File: src/rtl/gpr_writeback_if.sv
`default_nettype none
// ----------------------------------------------------------------------------
// gpr_writeback_if
//   Result handshakes, hazard query and register-file write port of the
//   GPR writeback controller.
//   Revision: 1.0
// ----------------------------------------------------------------------------
interface gpr_writeback_if #(
  parameter int XLEN = 64
);
  logic            alu_valid;
  logic [4:0]      alu_rd;
  logic [XLEN-1:0] alu_data;
  logic            alu_ready;

  logic            lsu_valid;
  logic [4:0]      lsu_rd;
  logic [XLEN-1:0] lsu_data;
  logic            lsu_ready;

  logic            iss_valid;
  logic [4:0]      iss_rd;
  logic [4:0]      chk_rs1_addr;
  logic [4:0]      chk_rs2_addr;
  logic            rs1_busy;
  logic            rs2_busy;

  logic            write_en;
  logic [4:0]      write_rd_addr;
  logic [XLEN-1:0] rd_data;
  logic            wb_pending;

  // Producer / issue side
  modport master (
    output alu_valid, alu_rd, alu_data,
    output lsu_valid, lsu_rd, lsu_data,
    output iss_valid, iss_rd, chk_rs1_addr, chk_rs2_addr,
    input  alu_ready, lsu_ready, rs1_busy, rs2_busy,
    input  write_en, write_rd_addr, rd_data, wb_pending
  );

  // Writeback controller side
  modport slave (
    input  alu_valid, alu_rd, alu_data,
    input  lsu_valid, lsu_rd, lsu_data,
    input  iss_valid, iss_rd, chk_rs1_addr, chk_rs2_addr,
    output alu_ready, lsu_ready, rs1_busy, rs2_busy,
    output write_en, write_rd_addr, rd_data, wb_pending
  );
endinterface
`default_nettype wire

File: src/rtl/gpr_writeback.sv
`default_nettype none
// ----------------------------------------------------------------------------
// gpr_writeback
//   Arbitrates ALU results and buffered load returns onto a registered GPR
//   write port, and tracks per-register busy bits for RAW hazard stalls.
//   Revision: 1.0
// ----------------------------------------------------------------------------
module gpr_writeback #(
  parameter int XLEN      = 64,
  parameter int LSU_DEPTH = 2
) (
  input  logic           clk,
  input  logic           rst,
  gpr_writeback_if.slave bus
);

  localparam int               c_PTR_W    = (LSU_DEPTH > 1) ? $clog2(LSU_DEPTH) : 1;
  localparam logic [c_PTR_W:0] c_FULL_CNT = (c_PTR_W + 1)'(LSU_DEPTH);
  localparam logic [c_PTR_W:0] c_CNT_ONE  = (c_PTR_W + 1)'(1);
  localparam logic [c_PTR_W-1:0] c_PTR_ONE = c_PTR_W'(1);

  // Load-return FIFO
  logic [4:0]         r_fifo_rd   [LSU_DEPTH];
  logic [XLEN-1:0]    r_fifo_data [LSU_DEPTH];
  logic [c_PTR_W-1:0] r_wr_ptr;
  logic [c_PTR_W-1:0] r_rd_ptr;
  logic [c_PTR_W:0]   r_count;

  // Write port
  logic               r_write_en;
  logic [4:0]         r_write_rd;
  logic [XLEN-1:0]    r_write_data;

  // Scoreboard; x0 is never busy so it has no storage
  logic [31:1]        r_busy;
  logic [31:0]        w_busy_all;

  logic               w_full;
  logic               w_empty;
  logic               w_push;
  logic               w_pop;
  logic               w_sel_valid;
  logic [4:0]         w_sel_rd;
  logic [XLEN-1:0]    w_sel_data;

  assign w_full  = (r_count == c_FULL_CNT);
  assign w_empty = (r_count == '0);
  assign w_push  = bus.lsu_valid & ~w_full;

  // A full FIFO takes priority over the ALU so loads cannot starve forever.
  always_comb begin
    w_pop       = 1'b0;
    w_sel_valid = 1'b0;
    w_sel_rd    = 5'd0;
    w_sel_data  = '0;
    if (w_full || (!bus.alu_valid && !w_empty)) begin
      w_pop       = 1'b1;
      w_sel_valid = 1'b1;
      w_sel_rd    = r_fifo_rd[r_rd_ptr];
      w_sel_data  = r_fifo_data[r_rd_ptr];
    end else if (bus.alu_valid) begin
      w_sel_valid = 1'b1;
      w_sel_rd    = bus.alu_rd;
      w_sel_data  = bus.alu_data;
    end
  end

  always_ff @(posedge clk) begin
    if (w_push) begin
      r_fifo_rd[r_wr_ptr]   <= bus.lsu_rd;
      r_fifo_data[r_wr_ptr] <= bus.lsu_data;
    end
  end

  always_ff @(posedge clk or posedge rst) begin
    if (rst) begin
      r_wr_ptr <= '0;
      r_rd_ptr <= '0;
      r_count  <= '0;
    end else begin
      if (w_push) begin
        r_wr_ptr <= r_wr_ptr + c_PTR_ONE;
      end
      if (w_pop) begin
        r_rd_ptr <= r_rd_ptr + c_PTR_ONE;
      end
      case ({w_push, w_pop})
        2'b10:   r_count <= r_count + c_CNT_ONE;
        2'b01:   r_count <= r_count - c_CNT_ONE;
        default: r_count <= r_count;
      endcase
    end
  end

  // Results to x0 still complete their handshake but never strobe the write.
  always_ff @(posedge clk or posedge rst) begin
    if (rst) begin
      r_write_en   <= 1'b0;
      r_write_rd   <= 5'd0;
      r_write_data <= '0;
    end else begin
      r_write_en <= w_sel_valid && (w_sel_rd != 5'd0);
      if (w_sel_valid) begin
        r_write_rd   <= w_sel_rd;
        r_write_data <= w_sel_data;
      end
    end
  end

  // Set has priority over clear: a newly issued producer owns the register.
  generate
    for (genvar i = 1; i < 32; i++) begin : g_busy
      logic w_set;
      logic w_clr;
      assign w_set = bus.iss_valid && (bus.iss_rd == 5'(i));
      assign w_clr = r_write_en && (r_write_rd == 5'(i));
      always_ff @(posedge clk or posedge rst) begin
        if (rst) begin
          r_busy[i] <= 1'b0;
        end else if (w_set) begin
          r_busy[i] <= 1'b1;
        end else if (w_clr) begin
          r_busy[i] <= 1'b0;
        end
      end
    end
  endgenerate

  assign w_busy_all = {r_busy, 1'b0};

  assign bus.alu_ready     = ~w_full;
  assign bus.lsu_ready     = ~w_full;
  assign bus.rs1_busy      = w_busy_all[bus.chk_rs1_addr];
  assign bus.rs2_busy      = w_busy_all[bus.chk_rs2_addr];
  assign bus.wb_pending    = |r_busy;
  assign bus.write_en      = r_write_en;
  assign bus.write_rd_addr = r_write_rd;
  assign bus.rd_data       = r_write_data;

endmodule
`default_nettype wire

File: src/flat_wrapper.sv
// flat-port wrapper written by rule: the top's interface ports become plain ports
module gpr_writeback_flat 
#(
  parameter int XLEN      = 64,
  parameter int LSU_DEPTH = 2
)
  (clk, rst, bus_alu_valid, bus_alu_rd, bus_alu_data, bus_lsu_valid, bus_lsu_rd, bus_lsu_data, bus_iss_valid, bus_iss_rd, bus_chk_rs1_addr, bus_chk_rs2_addr, bus_alu_ready, bus_lsu_ready, bus_rs1_busy, bus_rs2_busy, bus_write_en, bus_write_rd_addr, bus_rd_data, bus_wb_pending);
  gpr_writeback_if #(.XLEN(XLEN)) bus_i ();
  input  logic clk;
  input  logic rst;
  input wire logic [$bits(bus_i.alu_valid)-1:0] bus_alu_valid;
  input wire logic [$bits(bus_i.alu_rd)-1:0] bus_alu_rd;
  input wire logic [$bits(bus_i.alu_data)-1:0] bus_alu_data;
  input wire logic [$bits(bus_i.lsu_valid)-1:0] bus_lsu_valid;
  input wire logic [$bits(bus_i.lsu_rd)-1:0] bus_lsu_rd;
  input wire logic [$bits(bus_i.lsu_data)-1:0] bus_lsu_data;
  input wire logic [$bits(bus_i.iss_valid)-1:0] bus_iss_valid;
  input wire logic [$bits(bus_i.iss_rd)-1:0] bus_iss_rd;
  input wire logic [$bits(bus_i.chk_rs1_addr)-1:0] bus_chk_rs1_addr;
  input wire logic [$bits(bus_i.chk_rs2_addr)-1:0] bus_chk_rs2_addr;
  output wire logic [$bits(bus_i.alu_ready)-1:0] bus_alu_ready;
  output wire logic [$bits(bus_i.lsu_ready)-1:0] bus_lsu_ready;
  output wire logic [$bits(bus_i.rs1_busy)-1:0] bus_rs1_busy;
  output wire logic [$bits(bus_i.rs2_busy)-1:0] bus_rs2_busy;
  output wire logic [$bits(bus_i.write_en)-1:0] bus_write_en;
  output wire logic [$bits(bus_i.write_rd_addr)-1:0] bus_write_rd_addr;
  output wire logic [$bits(bus_i.rd_data)-1:0] bus_rd_data;
  output wire logic [$bits(bus_i.wb_pending)-1:0] bus_wb_pending;
  assign bus_i.alu_valid = bus_alu_valid;
  assign bus_i.alu_rd = bus_alu_rd;
  assign bus_i.alu_data = bus_alu_data;
  assign bus_i.lsu_valid = bus_lsu_valid;
  assign bus_i.lsu_rd = bus_lsu_rd;
  assign bus_i.lsu_data = bus_lsu_data;
  assign bus_i.iss_valid = bus_iss_valid;
  assign bus_i.iss_rd = bus_iss_rd;
  assign bus_i.chk_rs1_addr = bus_chk_rs1_addr;
  assign bus_i.chk_rs2_addr = bus_chk_rs2_addr;
  assign bus_alu_ready = bus_i.alu_ready;
  assign bus_lsu_ready = bus_i.lsu_ready;
  assign bus_rs1_busy = bus_i.rs1_busy;
  assign bus_rs2_busy = bus_i.rs2_busy;
  assign bus_write_en = bus_i.write_en;
  assign bus_write_rd_addr = bus_i.write_rd_addr;
  assign bus_rd_data = bus_i.rd_data;
  assign bus_wb_pending = bus_i.wb_pending;
  gpr_writeback #(.XLEN(XLEN), .LSU_DEPTH(LSU_DEPTH)) u_core (.clk(clk), .rst(rst), .bus(bus_i));
endmodule
File: config.mk
export PLATFORM = ihp-sg13g2
export DESIGN_NAME = gpr_writeback_flat
export DESIGN_NICKNAME = d
export VERILOG_FILES = /design/src/rtl/gpr_writeback_if.sv /design/src/rtl/gpr_writeback.sv /design/src/flat_wrapper.sv
export SDC_FILE = /design/constraint.sdc
export NUM_CORES = 1
export LEC_CHECK = 0
export BUFFER_PORTS_ARGS = -buffer_cell sg13g2_buf_2
export CORE_UTILIZATION = 25
export CTS_BUF_LIST = sg13g2_buf_16
export DETAILED_ROUTE_END_ITERATION = 8
export SYNTH_ARGS = -nofsm -noshare
export SYNTH_HDL_FRONTEND = slang
export SYNTH_SLANG_ARGS = --single-unit
File: constraint.sdc
create_clock -name clk -period 3.1 [get_ports clk]
set_clock_uncertainty 0.2 [all_clocks]
set_input_delay 0.155 -clock clk [delete_from_list [all_inputs] [get_ports clk]]
set_output_delay 0.155 -clock clk [all_outputs]
set_load 0.01 [all_outputs]
==> impl_results.md, run 1 <==
* Total buffers and inverters traversed by the critical path at 4
* Arrival time of data at the critical path endpoint at roughly 2.2 ns
* Clock Tree Root: sg13g2_buf_16
* CTS Buf Count at 40
* Number of endpoints with negative hold slack in the final report at 0
* Synthesized area divided by synthesized cell count at ~20 um2
* Routed WL per cell at 33.0 um
* Final max-slew violation count at 0
* Antenna diode instance count at 0
* Critical path origin: u_core.r_count[1]$_DFFE_PP0P_
* Transition at the pin with the smallest max-transition slack at around 0.64 ns
* Pins over their fanout limit at 0
* Routability-driven placement congestion ratio at about 0.54
* CTS tree: built
* Post-CTS Setup Inserts at 0
* Post-synthesis xor/xnor area fraction at less than 1%
* Flop and latch count out of synthesis at ~240
* Clk pin slew, worst setup/hold paths at about 0.020 ns
* Count of cells along the worst register-to-register path at 8
* Maximum clock frequency at around 450 MHz
* Number of vias per cell after detailed routing at ~6.1
* Family with the most delay on the worst path: buffers and inverters
* Starting Density at between 20% and 30%
* Required @ worst endpoint at 3.03 ns
* Count of different cell masters after synthesis at 31
* Setup Viol. Count Final at 0
* Wire length of the first global-routing pass at 84.8 mm
* Hold bufs inserted after CTS at ~150
* Reg2Reg Setup Slack at ~0.86 ns
* Yosys synthesis warning count at 1
* Largest family of logic cells by synthesized area: multiplexers
* Post-Synthesis Cell Area at between 20000 and 25000 um2
* Maximum fanout encountered on the critical timing path at 8
* Fraction of the cycle the final worst path needs at between 70 and 80%
* Synthesis-to-layout area growth at 30.5%
* Total of cells resized after clock tree synthesis at 0
* Endpoint kind of the worst setup timing path: flip-flop
* Most used standard cell by instance count after synthesis: sg13g2_mux2_1
* # Taps at 0
* Source of the worst register-to-register timing path: u_core.r_count[1]$_DFFE_PP0P_
* DRC marker count from the first detailed-route iteration at approximately 570
* Area fraction of the dominant cell type after synthesis at 50.8%
* Core footprint at a little over 90000 um2
* Area fraction in compound gates after synthesis at around 11%
* Wire length reported by the detailed router at around 57 mm
* Pin count of the biggest net entering global routing at 9
* Power per standard cell area at around 460 nW/um2
* CTS Buffer Depth at 3
* Type of the worst min-delay path: in2reg
* Slowest stage cell, crit path: sg13g2_nor2_1
* Total number of placement rows at 80
* Vias in the first global route at approximately 11000
* Die Wd at 341 um
* Last element of the critical path: u_core.bus.rd_data[59]$_DFFE_PP0P_
* Total overflow reported by the global router at 0
* Sequential fraction of the synthesis area at between 50% and 60%
* Count of antenna-violating nets left after detailed routing at 0
* Flip-flop cell with the highest count after synthesis: sg13g2_dfrbpq_1
* Status: completed
* Cells after Synth at approximately 1100
* Max-capacitance violation count at 0
* Multi-input combinational cell area at about 10000 um2
* Category of the most critical setup path: reg2reg
* Number of antenna violations at the first check in global routing at 2
* Setup repair after global routing missed its margin: no
* Reported leakage power at just over 4000 nW
* Mux cell area share after synthesis at 24.4%
* Library cell occupying the most area in the post-synthesis netlist: sg13g2_dfrbpq_1
* Critical Path Start Type: flip-flop
* Port buffer count at between 200 and 250
* Total number of nets in the final design at about 1900
* Post-synthesis share of cell area spent on and, or, nand and nor gates at about 8.1%
* Global router's overall resource usage at 6.29%
* Number of sinks on the clock net at roughly 240
* Most frequent cells after synthesis: sg13g2_mux2_1 (294), sg13g2_dfrbpq_1 (243), sg13g2_o21ai_1 (196), sg13g2_nand2_1 (85), sg13g2_nand2b_1 (76)
* Highest cell delay on the worst timing path at 0.53 ns
* Hold_ws at 0.0550 ns
* Proportion of layout cells with a drive suffix above 1 at 16.3%
* I/O Pins at about 230
* FF+latch area at ~12000 um2
* Vertical die dimension at between 300 and 400 um
* Overall power after layout at 14.2 mW
* H-tree depth reported by CTS at 3
* Iteration count of the initial detailed-routing pass at 4
* Setup TNS at 0 ns
* Total half-perimeter wirelength after legalization and detailed placement at 44.0 mm
* Remaining design rule violation count at 0
* Die footprint at 116000 um2
* Final critical delay including setup and external delays at roughly 2.2 ns
* Clock latency on the worst-skew pair at about 0.26 ns
* Total number of vias at ~11000
* Most repeated library cell on the critical path: sg13g2_buf_1
* Largest cells by area after synthesis: sg13g2_dfrbpq_1 (51%), sg13g2_mux2_1 (23%), sg13g2_o21ai_1 (7.6%)
* Critical Path Stages at 8
* Worst supply voltage drop on vdd at approximately 12000 uV
* Worst reg2reg path endpoint: u_core.bus.rd_data[59]$_DFFE_PP0P_
* Number of filler instances in the final layout at roughly 5800
* CP Cell Sequence: buf_1, nor2_1, buf_2, buf_1, buf_1, a22oi_1, mux2_1, o21ai_1
* Slew Limit Headroom at about 74%
## registers in the layout (all words and copies together) (netlist names)
signal	flops
u_core.r_count	2
u_core.bus.rd_data	64
u_core.r_busy	31
u_core.r_wr_ptr	1
u_core.r_fifo_rd	10
u_core.r_fifo_data	128
u_core.bus.write_rd_addr	5
u_core.bus.write_en	1
u_core.r_rd_ptr	1
## placed cells by master (no fill, tap or decap), types with 2 or more instances in the layout
master and instances:
sg13g2_a21oi_1 2, sg13g2_a221oi_1 2, sg13g2_a22oi_1 71, sg13g2_buf_1 122
sg13g2_buf_16 42, sg13g2_buf_2 238, sg13g2_dfrbpq_1 243, sg13g2_dlygate4sd3_1 149
sg13g2_inv_1 2, sg13g2_mux2_1 294, sg13g2_mux4_1 10, sg13g2_nand2_1 85
sg13g2_nand2b_1 76, sg13g2_nand3_1 11, sg13g2_nand3b_1 4, sg13g2_nand4_1 6
sg13g2_nor2_1 7, sg13g2_nor2b_1 12, sg13g2_nor3_1 2, sg13g2_nor4_1 7
sg13g2_o21ai_1 196, sg13g2_or2_1 4, sg13g2_or4_1 3, sg13g2_tiehi 138
sg13g2_xnor2_1 2, sg13g2_xor2_1 2
## layout make-up
type | instances | area share, %
repair buffers | 509 | 17.9
clock buffers | 42 | 6.23
flip-flops and latches | 243 | 38.9
inverters | 3 | 0.0594
tie cells | 138 | 3.28
multi-input cells | 799 | 33.6
## worst min-delay path, cell delays in order
cell	delay, ns
sg13g2_buf_2	0.07
sg13g2_nand2b_1	0.17
sg13g2_o21ai_1	0.08
## routing by layer
metal   wire [um]  up-vias  GRT usage, %
Metal5         14        -             0
Metal1          -     5390             -
Metal4       2250        2         0.261
Metal2      30000     4877          15.5
Metal3      24900      311          9.95
## per-stage QoR
step	cell area, um2	setup slack [ns]	std cells	util (%)
final	30600	0.860	1734	33.1
after global routing	30600	0.673	1734	33.1
after CTS	30600	0.821	1734	33.1
after detailed placement	26200	0.848	1543	28.4
after global placement	26200	0.895	1543	28.4
after floorplan	24400	0.732	1281	-
## report_power, final
group | switching, mW | internal (mW)
Clock | 0.990 | 1.97
Combinational | 1.91 | 2.28
Sequential | 0.692 | 6.36
Total | 3.59 | 10.6
## worst min path at each step
stage	startpoint	endpoint	slack, ns	cells after the start
global placement	u_core.r_wr_ptr$_DFFE_PP0P_	u_core.r_wr_ptr$_DFFE_PP0P_	0.09	1
global route	bus_iss_rd[3]	u_core.r_busy[8]$_DFFE_PP0P_	0.02	3
detailed placement	u_core.r_wr_ptr$_DFFE_PP0P_	u_core.r_wr_ptr$_DFFE_PP0P_	0.11	1
floorplan	bus_alu_rd[0]	u_core.bus.write_rd_addr[0]$_DFFE_PP0P_	0.05	2
finish	bus_iss_rd[3]	u_core.r_busy[8]$_DFFE_PP0P_	0.05	3
CTS	bus_alu_valid	u_core.bus.rd_data[24]$_DFFE_PP0P_	0.003	4
## cell families (layout without fill, tap and decap cells)
family	Yosys count	after routing
flip-flops	243	243
AO/OA/AOI/OAI	271	271
XOR/XNOR	4	4
buffers and inverters	101	554
AND/OR/NAND/NOR	220	220
other	1	138
multiplexers	304	304
No activity file was read; power rests on OpenSTA's default activity.
==> run 2: changes to the inputs <==
- clock period: 3.1 -> 1.9 ns (I/O delays scaled with it)
==> impl_results.md, run 2 (synthesized netlist as in run 1, its figures left out) <==
* Critical Path Start Type: input pin
* # Taps at 0
* Vertical die dimension at approximately 340 um
* Clock Tree Root: sg13g2_buf_16
* Status: completed
* Wire length of the first global-routing pass at 84.3 mm
* Share of power burned in combinational logic at between 20% and 30%
* Slew Limit Headroom at roughly 87%
* Count of cells along the worst register-to-register path at 7
* Endpoint kind of the worst setup timing path: flip-flop
* Reported leakage power at between 4000 and 5000 nW
* Total number of nets in the final design at about 1900
* Remaining design rule violation count at 0
* Proportion of layout cells with a drive suffix above 1 at roughly 17%
* Clk pin slew, worst setup/hold paths at 0.02 ns
* Routed length on Metal4 at 2.37 mm
* Leading cell type in the layout, fill and taps excluded: sg13g2_mux2_1
* CTS Buffer Depth at 3
* Destination of the worst hold path: u_core.bus.rd_data[60]$_DFFE_PP0P_
* Maximum clock frequency at about 560 MHz
* Source of the worst register-to-register timing path: u_core.r_count[1]$_DFFE_PP0P_
* Register containing the most flip-flops in the final layout: u_core.r_fifo_data
* Min-Delay Path Depth at 4
* Number of endpoints with negative hold slack in the final report at 0
* DP Area at 26400 um2
* Total number of vias at about 11000
* Count of antenna-violating nets left after detailed routing at 0
* Core footprint at between 90000 and 100000 um2
* Reg2Reg Setup Slack at ~0.28 ns
* Arrival time of data at the critical path endpoint at between 1.5 and 2 ns
* Switching Fraction at ~25%
* Relative contribution of sequential cells to total power at about half
* CTS tree: built
* Starting Density at roughly a quarter
* Commonest cells after routing, fill and taps aside: sg13g2_mux2_1 (294), sg13g2_buf_2 (253), sg13g2_dfrbpq_1 (243), sg13g2_o21ai_1 (196), sg13g2_dlygate4sd3_1 (154)
* Metal2 Routed Length at around 30 mm
* Power share of the clock group at a little over a fifth
* Max-capacitance violation count at 0
* DRC marker count from the first detailed-route iteration at 630
* Category of the most critical setup path: in2reg
* Number of sinks on the clock net at around 240
* Port buffer count at 232
* Setup TNS at 0 ns
* CTS Buf Count at 40
* Cell internal pwr at roughly 17 mW
* Iteration count of the initial detailed-routing pass at 5
* Final critical delay including setup and external delays at 1.79 ns
* Hold_ws at approximately 0.095 ns
* Final max-slew violation count at 0
* Setup Viol. Count Final at 0
* Pins over their fanout limit at 0
* Fraction of the cycle the final worst path needs at roughly 94%
* Global router's overall resource usage at 6.32%
* Die footprint at 116000 um2
* Transition at the pin with the smallest max-transition slack at 0.326 ns
* Antenna diode instance count at 0
* Power per standard cell area at 756 nW/um2
* Number of filler instances in the final layout at approximately 5800
* Total number of placement rows at 80
* I/O Pins at approximately 230
* Worst min-delay path startpoint: bus_alu_valid
* Post-CTS Setup Inserts at 0
* Required @ worst endpoint at approximately 1.8 ns
* Clock latency on the worst-skew pair at around 0.27 ns
* H-tree depth reported by CTS at 3
* Total of cells resized after clock tree synthesis at 0
* Number of flip-flops in the largest register at ~130
* Synthesis-to-layout area growth at 31.7%
* Routability-driven placement congestion ratio at about 0.53
* Number of vias per cell after detailed routing at between 6 and 7
* Vias in the first global route at roughly 11000
* Type of the worst min-delay path: in2reg
* Routed WL per cell at roughly 33 um
* Worst supply voltage drop on vdd at 6700 uV
* Die Wd at 341 um
* Total half-perimeter wirelength after legalization and detailed placement at roughly 44 mm
* Fin area at between 30000 and 40000 um2
* Total overflow reported by the global router at 0
* Setup repair after global routing missed its margin: no
* Length of routed Metal3 wiring at around 24 mm
* Number of antenna violations at the first check in global routing at 0
* Wire length reported by the detailed router at 57.3 mm
* Worst reg2reg path endpoint: u_core.bus.rd_data[30]$_DFFE_PP0P_
* Pin count of the biggest net entering global routing at 9
* Maximum fanout encountered on the critical timing path at 5
* Total net switching power at a little under 6 mW
-- run 2: worst max-delay path by stage --
stage                                  start                                  end  slack (ns)
2_1_floorplan                            rst    u_core.bus.rd_data[0]$_DFFE_PP0P_        0.48
3_3_place_gp   u_core.r_count[0]$_DFFE_PP0P_  u_core.r_fifo_data[1][48]$_DFFE_PP_        0.26
3_5_place_dp   u_core.r_count[0]$_DFFE_PP0P_  u_core.r_fifo_data[1][45]$_DFFE_PP_        0.21
4_1_cts        u_core.r_count[0]$_DFFE_PP0P_  u_core.r_fifo_data[1][45]$_DFFE_PP_        0.21
5_1_grt                        bus_iss_rd[1]        u_core.r_busy[22]$_DFFE_PP0P_        0.10
6_report                       bus_iss_rd[1]        u_core.r_busy[22]$_DFFE_PP0P_        0.11
-- run 2: what timing repair did --
| action | CTS | global route |
|---|---|---|
| endpoints found under the hold margin | 244 | 0 |
| hold buffers | 154 | 0 |
| setup endpoints to repair | 0 | 0 |
-- run 2: power by group through the flow --
stage | Clock (mW) | Sequential, mW | Combinational, mW
global route | 5.11 | 11.8 | 7.57
detailed placement | 0 | 11.6 | 6.71
finish | 4.85 | 11.5 | 6.94
global placement | 0 | 11.5 | 6.54
floorplan | 0 | 11.2 | 4.93
CTS | 4.92 | 11.6 | 6.97
-- run 2: critical path, stage by stage --
cell and delay [ns]:
sg13g2_dlygate4sd3_1 0.35, sg13g2_buf_2 0.10, sg13g2_nor2b_1 0.13, sg13g2_nand3_1 0.10
sg13g2_dlygate4sd3_1 0.44, sg13g2_o21ai_1 0.11, sg13g2_dlygate4sd3_1 0.40
-- run 2: cell type report --
cell class              instances  area (um2)  share of cell area, %
clock buffers                  42        1910                   6.18
inverters                       3        20.0                 0.0647
multi-input cells             799       10300                   33.3
flip-flops and latches        243       11900                   38.6
tie cells                     138        1000                   3.25
repair buffers                533        5760                   18.7
-- run 2: metal layers --
metal / part of all wire, % / global-route usage (%)
Metal5: 0.023 / 0
Metal4: 4.1 / 0.315
Metal3: 42 / 9.66
Metal2: 54 / 15.9
-- run 2: stage by stage --
step           utilization (%)  cells  setup slack [ns]  power [mW]
6_report                  33.4   1758             0.114        23.3
5_1_grt                   33.4   1758             0.102        24.5
4_1_cts                   33.4   1758             0.206        23.5
3_5_place_dp              28.6   1562             0.215        18.3
3_3_place_gp              28.6   1562             0.260        18.1
2_1_floorplan                -   1281             0.478        16.2
==> run 3: changes to the inputs <==
==> constraint.sdc (replaced) <==
create_clock -name clk -period 1.9 [get_ports clk]
set_clock_uncertainty 0.2 [all_clocks]
set_input_delay 0.38 -clock clk [delete_from_list [all_inputs] [get_ports clk]]
set_output_delay 0.38 -clock clk [all_outputs]
set_load 0.01 [all_outputs]
==> impl_results.md, run 3 (synthesized netlist as in run 1, its figures left out) <==
* CTS Buffer Depth at 3
* Total net switching power at just under 6 mW
* Category of the most critical setup path: in2out
* Switching Fraction at 25.5%
* Total overflow reported by the global router at 0
* Pins over their fanout limit at 0
* Register containing the most flip-flops in the final layout: u_core.r_fifo_data
* Routed WL per cell at 34.4 um
* # Taps at 0
* Starting Density at between 20% and 30%
* Slowest stage cell, crit path: sg13g2_mux4_1
* Critical Path Start Type: input pin
* Total number of placement rows at 80
* Slew Limit Headroom at roughly 88%
* Cell internal pwr at around 17 mW
* Power share of the clock group at a little over a fifth
* Proportion of layout cells with a drive suffix above 1 at just under 20%
* Overall power after layout at about 23 mW
* DRC marker count from the first detailed-route iteration at 573
* Core footprint at about 92000 um2
* Global router's overall resource usage at 6.11%
* Type of the worst min-delay path: in2reg
* Max-capacitance violation count at 0
* Hold bufs inserted after CTS at 0
* Total buffers and inverters traversed by the critical path at 2
* Antenna diode instance count at 0
* Hold_ws at 0.0923 ns
* CP Cell Sequence: buf_4, mux2_1, mux4_1, a221oi_1, nand4_1, buf_2
* Port buffer count at about 230
* Number of sinks on the clock net at ~240
* Number of vias per cell after detailed routing at a little over 6
* Endpoint kind of the worst setup timing path: primary output
* Number of placed instances with taps included at 1561
* Die footprint at 116000 um2
* Status: completed
* Clock Tree Root: sg13g2_buf_16
* Source of the worst register-to-register timing path: u_core.r_count[0]$_DFFE_PP0P_
* Final standard cell count with taps included and fillers excluded at between 1500 and 2000
* Pin count of the biggest net entering global routing at 9
* Worst reg2reg path endpoint: u_core.r_fifo_data[0][43]$_DFFE_PP_
* Maximum fanout encountered on the critical timing path at 8
* Setup repair after global routing missed its margin: no
* Destination of the worst hold path: u_core.bus.rd_data[42]$_DFFE_PP0P_
* DP Area at roughly 27000 um2
* Highest cell delay on the worst timing path at roughly 0.2 ns
* Vias in the first global route at just over 10000
* Arrival time of data at the critical path endpoint at between 1 and 1.5 ns
* Family with the most delay on the worst path: multiplexers
* Number of antenna violations at the first check in global routing at 0
* Iteration count of the initial detailed-routing pass at 5
* Final core utilization at roughly 30%
* Final critical delay including setup and external delays at 1.80 ns
* Synthesis-to-layout area growth at 21.2%
* Clk pin slew, worst setup/hold paths at roughly 0.020 ns
* Reported leakage power at between 4000 and 5000 nW
* Fraction of the cycle the final worst path needs at approximately 95%
* CTS Buf Count at 40
* Final max-slew violation count at 0
* Number of flip-flops in the largest register at 128
* Setup TNS at 0 ns
* H-tree depth reported by CTS at 3
* Total number of vias at ~10000
* Vertical die dimension at 341 um
* Commonest cells after routing, fill and taps aside: sg13g2_mux2_1 (294), sg13g2_buf_2 (260), sg13g2_dfrbpq_1 (240), sg13g2_o21ai_1 (196), sg13g2_tiehi (138)
* Worst min-delay path startpoint: bus_alu_data[42]
* Clock latency on the worst-skew pair at between 0.2 and 0.3 ns
* Remaining design rule violation count at 0
* Count of cells along the worst register-to-register path at 6
* I/O Pins at 233
* Wire length of the first global-routing pass at 80.8 mm
* Transition at the pin with the smallest max-transition slack at approximately 0.3 ns
* Total half-perimeter wirelength after legalization and detailed placement at approximately 44 mm
* Critical path origin: bus_chk_rs1_addr[0]
* Required @ worst endpoint at between 1 and 1.5 ns
* Number of filler instances in the final layout at ~6000
* Worst supply voltage drop on vdd at roughly 8200 uV
* Min-Delay Path Depth at 3
* Number of endpoints with negative hold slack in the final report at 0
* CTS tree: built
* Count of antenna-violating nets left after detailed routing at 0
* Die Wd at 341 um
* Fin area at about 28000 um2
* Reg2Reg Setup Slack at between 0.2 and 0.25 ns
* Maximum clock frequency at ~560 MHz
* Leading cell type in the layout, fill and taps excluded: sg13g2_mux2_1
* Total number of nets in the final design at roughly 1800
* Routability-driven placement congestion ratio at around 0.53
* Worst setup slack after layout at about 0.10 ns
* Power per standard cell area at 812 nW/um2
* Wire length reported by the detailed router at about 55 mm
* Share of power burned in combinational logic at between 20 and 30%
* Setup Viol. Count Final at 0
* Worst slack, placed at 0.0555 ns
* Relative contribution of sequential cells to total power at roughly half
-- run 3: cell types whose count changed in the layout (fill, tap and decap cells not counted), sizes merged --
| cell | change |
|---|---|
| buf | -2 |
| dlygate4sd3 | -154 |
| inv | +2 |
-- run 3: worst max-delay path by stage --
stage | to | cells past startpoint | slack [ns]
after detailed placement | bus_rs1_busy | 6 | 0.06
final | bus_rs1_busy | 6 | 0.10
after global routing | bus_rs1_busy | 5 | 0.009
after global placement | bus_rs1_busy | 6 | 0.03
after CTS | bus_rs1_busy | 5 | 0.04
after floorplan | bus_rs1_busy | 6 | 0.18
-- run 3: layout make-up --
type	count	area, um2	share of cell area [%]
clock buffers	41	1860	6.55
clock inverters	2	16.3	0.0575
inverters	3	20.0	0.0703
multi-input cells	799	10300	36.1
flip-flops and latches	243	11900	41.9
tie cells	138	1000	3.53
repair buffers	378	3330	11.7
-- run 3: worst register-to-register path, delay by kind of cell, from the launching register on --
| family | cells | stage delay, ns |
|---|---|---|
| flops | 1 | 0.24 |
| buf+inv | 2 | 0.45 |
| simple gates | 3 | 0.47 |
| mux | 1 | 0.19 |
-- run 3: metal layers --
| metal | global-route usage, % | wire, um | share of wire (%) |
|---|---|---|---|
| Metal5 | 0 | 0 | 0 |
| Metal2 | 15.2 | 30000 | 54 |
| Metal4 | 0.163 | 1250 | 2.3 |
| Metal3 | 9.62 | 24000 | 43 |
-- run 3: power groups by stage --
stage / clock (mW) / sequential [mW] / combinational, mW
6_report: 4.79 / 11.6 / 6.71
5_1_grt: 5.06 / 11.8 / 7.32
4_1_cts: 4.86 / 11.6 / 6.76
3_5_place_dp: 0 / 11.6 / 6.72
3_3_place_gp: 0 / 11.6 / 6.55
2_1_floorplan: 0 / 11.2 / 4.93
-- run 3: what timing repair did --
| item | 4_1_cts | 5_1_grt |
|---|---|---|
| resized for setup | 0 | 5 |
| setup buffers | 0 | 0 |
| setup endpoints to repair | 0 | 1 |
